## src/rtl/pipelined_adder_if.sv

```systemverilog
// Handshake bundle for pipelined_adder.
//   master : operand source / result sink (drives in_valid, a, b, cin, sub, out_ready)
//   slave  : the adder (drives in_ready, out_valid, sum, cout, ovf)
// The sub signal exists only when ADDER_SUB_EN is defined.
interface pipelined_adder_if #(
  parameter int WIDTH = 16
);
  logic             in_valid;
  logic             in_ready;
  logic [WIDTH-1:0] a;
  logic [WIDTH-1:0] b;
  logic             cin;
`ifdef ADDER_SUB_EN
  logic             sub;
`endif
  logic             out_valid;
  logic             out_ready;
  logic [WIDTH-1:0] sum;
  logic             cout;
  logic             ovf;

  modport master (
    output in_valid, a, b, cin,
`ifdef ADDER_SUB_EN
    output sub,
`endif
    output out_ready,
    input  in_ready, out_valid, sum, cout, ovf
  );

  modport slave (
    input  in_valid, a, b, cin,
`ifdef ADDER_SUB_EN
    input  sub,
`endif
    input  out_ready,
    output in_ready, out_valid, sum, cout, ovf
  );
endinterface

```

## src/rtl/pipelined_adder.sv

```systemverilog
// Pipelined WIDTH-bit adder. Operands are split into STAGES chunks of
// CW = WIDTH/STAGES bits; stage k adds chunk k and registers the partial
// sum and carry, so the carry ripples one chunk per clock.
// Ports:
//   clk : rising-edge clock
//   rst : asynchronous active-high reset
//   bus : pipelined_adder_if.slave (valid/ready in, valid/ready out,
//         a, b, cin, [sub], sum, cout, ovf)
// Option: ADDER_SUB_EN adds the sub input (A + ~B + 1, cin ignored).
// The whole pipeline moves as one: en = !out_valid || out_ready.
module pipelined_adder #(
  parameter int WIDTH  = 16,
  parameter int STAGES = 4
) (
  input  logic                clk,
  input  logic                rst,
  pipelined_adder_if.slave    bus
);
  localparam int CW = WIDTH / STAGES;

  // Index k is the input of stage k; index k+1 is its registered output.
  // Operands are shifted down by CW per stage so every stage adds bits
  // [CW-1:0]; the sum is shifted in from the top so chunk 0 lands at
  // the bottom after the last stage.
  logic             vld_pipe [0:STAGES];
  logic [WIDTH-1:0] s_pipe   [0:STAGES];
  logic             c_pipe   [0:STAGES];
  logic [WIDTH-1:0] a_pipe   [0:STAGES-1];
  logic [WIDTH-1:0] b_pipe   [0:STAGES-1];
  logic             ovf_q;
  logic             en;

  assign en           = !bus.out_valid || bus.out_ready;
  assign bus.in_ready = en;

  assign vld_pipe[0] = bus.in_valid;
  assign a_pipe[0]   = bus.a;
  assign s_pipe[0]   = '0;
`ifdef ADDER_SUB_EN
  // Subtract folds into the add: invert B once at entry, force carry-in.
  assign b_pipe[0] = bus.sub ? ~bus.b : bus.b;
  assign c_pipe[0] = bus.sub ? 1'b1   : bus.cin;
`else
  assign b_pipe[0] = bus.b;
  assign c_pipe[0] = bus.cin;
`endif

  for (genvar k = 0; k < STAGES; k++) begin : g_st
    logic [CW:0] part;
    assign part = {1'b0, a_pipe[k][CW-1:0]} + {1'b0, b_pipe[k][CW-1:0]}
                + {{CW{1'b0}}, c_pipe[k]};

    always_ff @(posedge clk or posedge rst) begin
      if (rst) begin
        vld_pipe[k+1] <= 1'b0;
        s_pipe[k+1]   <= '0;
        c_pipe[k+1]   <= 1'b0;
      end else if (en) begin
        vld_pipe[k+1] <= vld_pipe[k];
        s_pipe[k+1]   <= WIDTH'({part[CW-1:0], s_pipe[k]} >> CW);
        c_pipe[k+1]   <= part[CW];
      end
    end

    if (k < STAGES-1) begin : g_ops
      always_ff @(posedge clk or posedge rst) begin
        if (rst) begin
          a_pipe[k+1] <= '0;
          b_pipe[k+1] <= '0;
        end else if (en) begin
          a_pipe[k+1] <= a_pipe[k] >> CW;
          b_pipe[k+1] <= b_pipe[k] >> CW;
        end
      end
    end else begin : g_ovf
      // Carry into the MSB is recovered from the MSB sum bit:
      // s = a ^ b ^ c_in  =>  c_in = a ^ b ^ s.
      logic msb_cin;
      assign msb_cin = a_pipe[k][CW-1] ^ b_pipe[k][CW-1] ^ part[CW-1];
      always_ff @(posedge clk or posedge rst) begin
        if (rst)     ovf_q <= 1'b0;
        else if (en) ovf_q <= msb_cin ^ part[CW];
      end
    end
  end

  assign bus.out_valid = vld_pipe[STAGES];
  assign bus.sum       = s_pipe[STAGES];
  assign bus.cout      = c_pipe[STAGES];
  assign bus.ovf       = ovf_q;
endmodule

```

## src/flat_wrapper.sv

```systemverilog
// flat-port wrapper written by rule: the top's interface ports become plain ports
module pipelined_adder_flat 
#(
  parameter int WIDTH  = 16,
  parameter int STAGES = 4
)
  (clk, rst, bus_in_valid, bus_a, bus_b, bus_cin, bus_out_ready, bus_in_ready, bus_out_valid, bus_sum, bus_cout, bus_ovf);
  pipelined_adder_if #(.WIDTH(WIDTH)) bus_i ();
  input  logic clk;
  input  logic rst;
  input wire logic [$bits(bus_i.in_valid)-1:0] bus_in_valid;
  input wire logic [$bits(bus_i.a)-1:0] bus_a;
  input wire logic [$bits(bus_i.b)-1:0] bus_b;
  input wire logic [$bits(bus_i.cin)-1:0] bus_cin;
  input wire logic [$bits(bus_i.out_ready)-1:0] bus_out_ready;
  output wire logic [$bits(bus_i.in_ready)-1:0] bus_in_ready;
  output wire logic [$bits(bus_i.out_valid)-1:0] bus_out_valid;
  output wire logic [$bits(bus_i.sum)-1:0] bus_sum;
  output wire logic [$bits(bus_i.cout)-1:0] bus_cout;
  output wire logic [$bits(bus_i.ovf)-1:0] bus_ovf;
  assign bus_i.in_valid = bus_in_valid;
  assign bus_i.a = bus_a;
  assign bus_i.b = bus_b;
  assign bus_i.cin = bus_cin;
  assign bus_i.out_ready = bus_out_ready;
  assign bus_in_ready = bus_i.in_ready;
  assign bus_out_valid = bus_i.out_valid;
  assign bus_sum = bus_i.sum;
  assign bus_cout = bus_i.cout;
  assign bus_ovf = bus_i.ovf;
  pipelined_adder #(.WIDTH(WIDTH), .STAGES(STAGES)) u_core (.clk(clk), .rst(rst), .bus(bus_i));
endmodule
```

## config.mk

```make
export PLATFORM = ihp-sg13g2
export DESIGN_NAME = pipelined_adder_flat
export DESIGN_NICKNAME = d
export VERILOG_FILES = /design/src/rtl/pipelined_adder_if.sv /design/src/rtl/pipelined_adder.sv /design/src/flat_wrapper.sv
export SDC_FILE = /design/constraint.sdc
export NUM_CORES = 1
export LEC_CHECK = 0
export CAP_MARGIN = 20
export CORE_ASPECT_RATIO = 2
export CORE_MARGIN = 30
export CORE_UTILIZATION = 61
export CTS_BUF_LIST = sg13g2_buf_4 sg13g2_buf_8 sg13g2_buf_16
export CTS_CLUSTER_SIZE = 4
export DETAILED_ROUTE_END_ITERATION = 16
export DONT_BUFFER_PORTS = 1
export PLACE_DENSITY = 0.81
export SLEW_MARGIN = 20
export SYNTH_ARGS = -nofsm -noshare
export SYNTH_HDL_FRONTEND = slang
export SYNTH_SLANG_ARGS = --single-unit
```

## constraint.sdc

```tcl
create_clock -name clk -period 2.65 [get_ports clk]
set_input_delay 0.3975 -clock clk [delete_from_list [all_inputs] [get_ports clk]]
set_output_delay 0.3975 -clock clk [all_outputs]
set_load 0.05 [all_outputs]
```

# ---- Word-level counts from Yosys, hierarchy flattened
# Index checks and enable logic that the tools add are counted.
dict set report op_classes {
  addsub 8
  bitwise 3
  n_reduce_logical 2
}
# cell count
set ops {}
lappend ops {{adder 4 x 4 -> 5 bit} 4}
lappend ops {{adder 5 x 1 -> 5 bit} 4}
lappend ops {{bitwise XOR 1 bit} 3}
lappend ops {{logical NOT 1 bit} 1}
lappend ops {{logical OR 1 bit} 1}
dict set report totals {
  input_bits 37
  wordCells 32
  out_inout_bits 20
  regBits 97
}

# ---- Logic depth before layout (Yosys ltp)
dict set report logic_depth {
  depth_word 4
  ltp_mapped 6
  depth_no_buf 5
}

# ---- Worst setup path after synthesis
# OpenSTA, ideal clock, no wires.
dict set report synth_path {
  path_kind {input port to output port}
  start {input port bus_out_ready}
  end {output port bus_in_ready}
  setup_slack_ns 1.346
  t_required_ns 2.253
  n_path_buf 2
  arrival_time_ns 0.906
  cell_stages 4
  cell_sequence {nor2b_1 > inv_1 > buf_4 > buf_1}
}
dict set report synth_via {
  elab_chain_cells 1
}
# item line
set synth_lines {}
lappend synth_lines {{start, declared} flat_wrapper.sv:15} ;# input wire logic [$bits(bus_i.out_ready)-1:0] bus_out_ready;
lappend synth_lines {{logical OR 1 bit} pipelined_adder.sv:33} ;# assign en = !bus.out_valid || bus.out_ready;
lappend synth_lines {{end, declared} flat_wrapper.sv:16} ;# output wire logic [$bits(bus_i.in_ready)-1:0] bus_in_ready;
# No other way between the ends.

# ---- Worst setup path after layout
dict set report layout_path {
  start {register u_core.vld_pipe (netlist bit u_core.bus.out_valid)}
  end {output port bus_in_ready}
}
dict set report layout_via {
  elab_chain_cells 2
}
# item line
set layout_lines {}
lappend layout_lines {{start, declared} pipelined_adder.sv:25} ;# logic vld_pipe [0:STAGES];
lappend layout_lines {{start signal, assigned by index} pipelined_adder.sv:59} ;# vld_pipe[k+1] <= vld_pipe[k];
lappend layout_lines {{logical NOT 1 bit} pipelined_adder.sv:33}
lappend layout_lines {{logical OR 1 bit} pipelined_adder.sv:33}
# No other way between the ends.

==> flow_summary.ini <==
[status]
violations = max-fanout violations
status = finished with violations

[critical_path]
required_ps = 2250
worstPathArrival_ps = 1490
cpLargestDelayFamily = buffers and inverters
critPathKind = flip-flop to output pin
cp-startpoint = u_core.bus.out_valid
worstSetupEndpointType = output pin
cp_slowest_cell = nor2b_1
slowest_delay_ps = 340
startpoint_type = flip-flop
path_cells = nor2b_1 -> inv_1 -> buf_1
r2r_start = u_core.bus.out_valid
worstPathMaxFanout = 8
worst-path-buf-inv = 2

[yosys]
synth_seq_cells = 97
synth_cell_types = 22
yosysWarningCount = 1
synth_seq_area_share_pct = 61.9
syn_nets = 370
syn_area_um2 = 7680
synth_top_cell_by_area = dfrbpq_1
synthCells = 333
avgSynthCellArea_um2 = 23.1
synth_top_area_share_pct = 61.9
synth_area_leaders = dfrbpq_1 62%, mux2_1 17%, xnor2_1 3.8%, o21ai_1 3.1%, buf_1 2.3%

[global_route]
grt_overflow_total = 0
grt_pass1_wl_mm = 17.5
antenna_found_initial = 0
grt_pass1_vias = 2548
grt_max_degree = 17
grt.total_usage_pct = 5.24

[floorplan]
start_util_pct = 62.9
fp.dieW_um = 139
dieHeight_um = 219
core_area_um2 = 12200
die-area_um2 = 30500
io_pins = 57
tap-cell-count = 0
std_cell_rows = 41

[clock_tree]
cts_setup_buffers = 0
clockBufferDepth = 2
cts_sinks = 97
ctsHtreeMaxLevel = 4
cts_resized = 0
cts_hold_buf = 0
cts_buffers = 17
cts_tree = built
clock_latency_ps = 300
cts-root-buf = buf_8
clk_pin_slew_worst_paths_ps = 30

[detailed_routing]
dr_total_vias = 2380
wl_per_cell_um = 29.7
drtAntennaViolNets = 0
vias_per_cell = 6.40
routed_wl_mm = 11.1
drc = 0
drt_iter0_markers = 105
drt_pre_antenna_iters = 4

[placed_design]
hpwl_mm = 8.69
place.gp.congestion = 0.512
placed_area_um2 = 7710
dp.cells = 340
port-buffer-count = 0

[final_layout]
layout_commonest_cell = dfrbpq_1
drive_gt1_share_pct = 4.84
diodes = 0
final_util_pct = 70.0
fin_area_um2 = 8550
nets = 396
fill_cells = 510
area_growth_pct = 11.3
final_cell_count_no_fill = 372
final_cell_mix = 97 x dfrbpq_1, 74 x mux2_1, 36 x buf_1, 26 x o21ai_1, 22 x inv_1

[timing]
fmaxAchievable_ghz = 0.530
hold_violations = 0
report.final.setup_viol = 0
rsz0062_at_grt = no
tightest_slew_ps = 331
fin_crit_ps = 1890
slew_violations = 0
period_share_pct = 71.2
relSlewSlack_pct = 86.8
finalSetupTns_ps = 0
finClkSkew_ps = 11.3
drv_fanout = 1

[pwr]
vdd_drop_max_mv = 2.46
p_per_area_nw_per_um2 = 672
finalPower_mw = 5.74
p_leak_nw = 296

[min_path]
worstHoldStart = bus_a[7]
hold_path.class = input port to flip-flop

[job]
drv_cap = 0
-- path summary, 6_finish.rpt --
| check | to | slack [ps] | cells past startpoint |
|---|---|---|---|
| max | bus_in_ready | 760 | 3 |
| min | u_core.a_pipe[35] | 220 | 2 |
| max reg2reg | u_core.s_pipe[41] | 940 | 6 |
| min reg2reg | u_core.s_pipe[45] | 290 | 2 |
| max in group asynchronous | u_core.b_pipe[37] | 1760 | 3 |
| min in group asynchronous | u_core.s_pipe[23] | 560 | 2 |
-- layer usage --
metal,vias up,share of wire [%],wire length (um),global-route usage [%]
Metal5,-,0.036,4,0
Metal4,2,1.5,165,0
Metal3,19,44,4830,7.91
Metal2,1072,55,6050,13.7
Metal1,1287,-,-,-
-- final cells by class --
| type | instances | area [um^2] | area share (%) |
|---|---|---|---|
| Clock buffer | 17 | 749 | 8.77 |
| Clock inverter | 15 | 81.6 | 0.955 |
| Inverter | 7 | 38.1 | 0.446 |
| Multi-Input combinational cell | 200 | 2660 | 31.2 |
| Sequential cell | 97 | 4750 | 55.6 |
| Timing Repair Buffer | 36 | 261 | 3.06 |
-- sequential cells by signal, indices dropped and copies added, names as in the netlist --
name / flops
u_core.c_pipe: 3
u_core.vld_pipe: 3
u_core.s_pipe: 24
u_core.a_pipe: 24
u_core.bus.out_valid: 1
u_core.bus.ovf: 1
u_core.bus.cout: 1
u_core.bus.sum: 16
u_core.b_pipe: 24
-- metrics by stage --
step           hold WS, ps  worst slack [ps]
3_5_place_dp           279               930
2_1_floorplan          260               373
6_report               217               763
5_1_grt                189               606
4_1_cts                198               729
3_3_place_gp           272              1010
-- worst register-to-register path, stage by stage, from the launching register on --
cell	delay, ps
dfrbpq_1	330
nor2b_1	340
inv_1	250
buf_1	150
buf_1	150
buf_1	210
mux2_1	180
-- cells by family after synthesis --
logic type                synth area share [%]
AOI/OAI and AO/OA                         7.02
xor gates and xnor gates                  6.05
buffers and inverters                     3.43
DFF                                       61.9
muxes                                     17.5
and+or+nand+nor                           4.14
-- power breakdown --
| part | internal (mW) | switching [mW] |
|---|---|---|
| registers | 2.83 | 0.534 |
| logic | 0.612 | 0.415 |
| clock network | 0.920 | 0.432 |
-- Yosys cell counts --
cell / instances
a21o_1: 5
a21oi_1: 14
a21oi_2: 1
a221oi_1: 3
a22oi_1: 5
and2_1: 4
buf_1: 24
buf_2: 4
buf_4: 1
dfrbpq_1: 97
inv_1: 7
mux2_1: 74
nand2_1: 18
nand2b_1: 1
nor2_1: 9
nor2b_1: 1
nor3_1: 2
o21ai_1: 26
or2_1: 4
or3_1: 1
xnor2_1: 20
xor2_1: 12
Note: power is estimated with default switching activity, not from simulation.
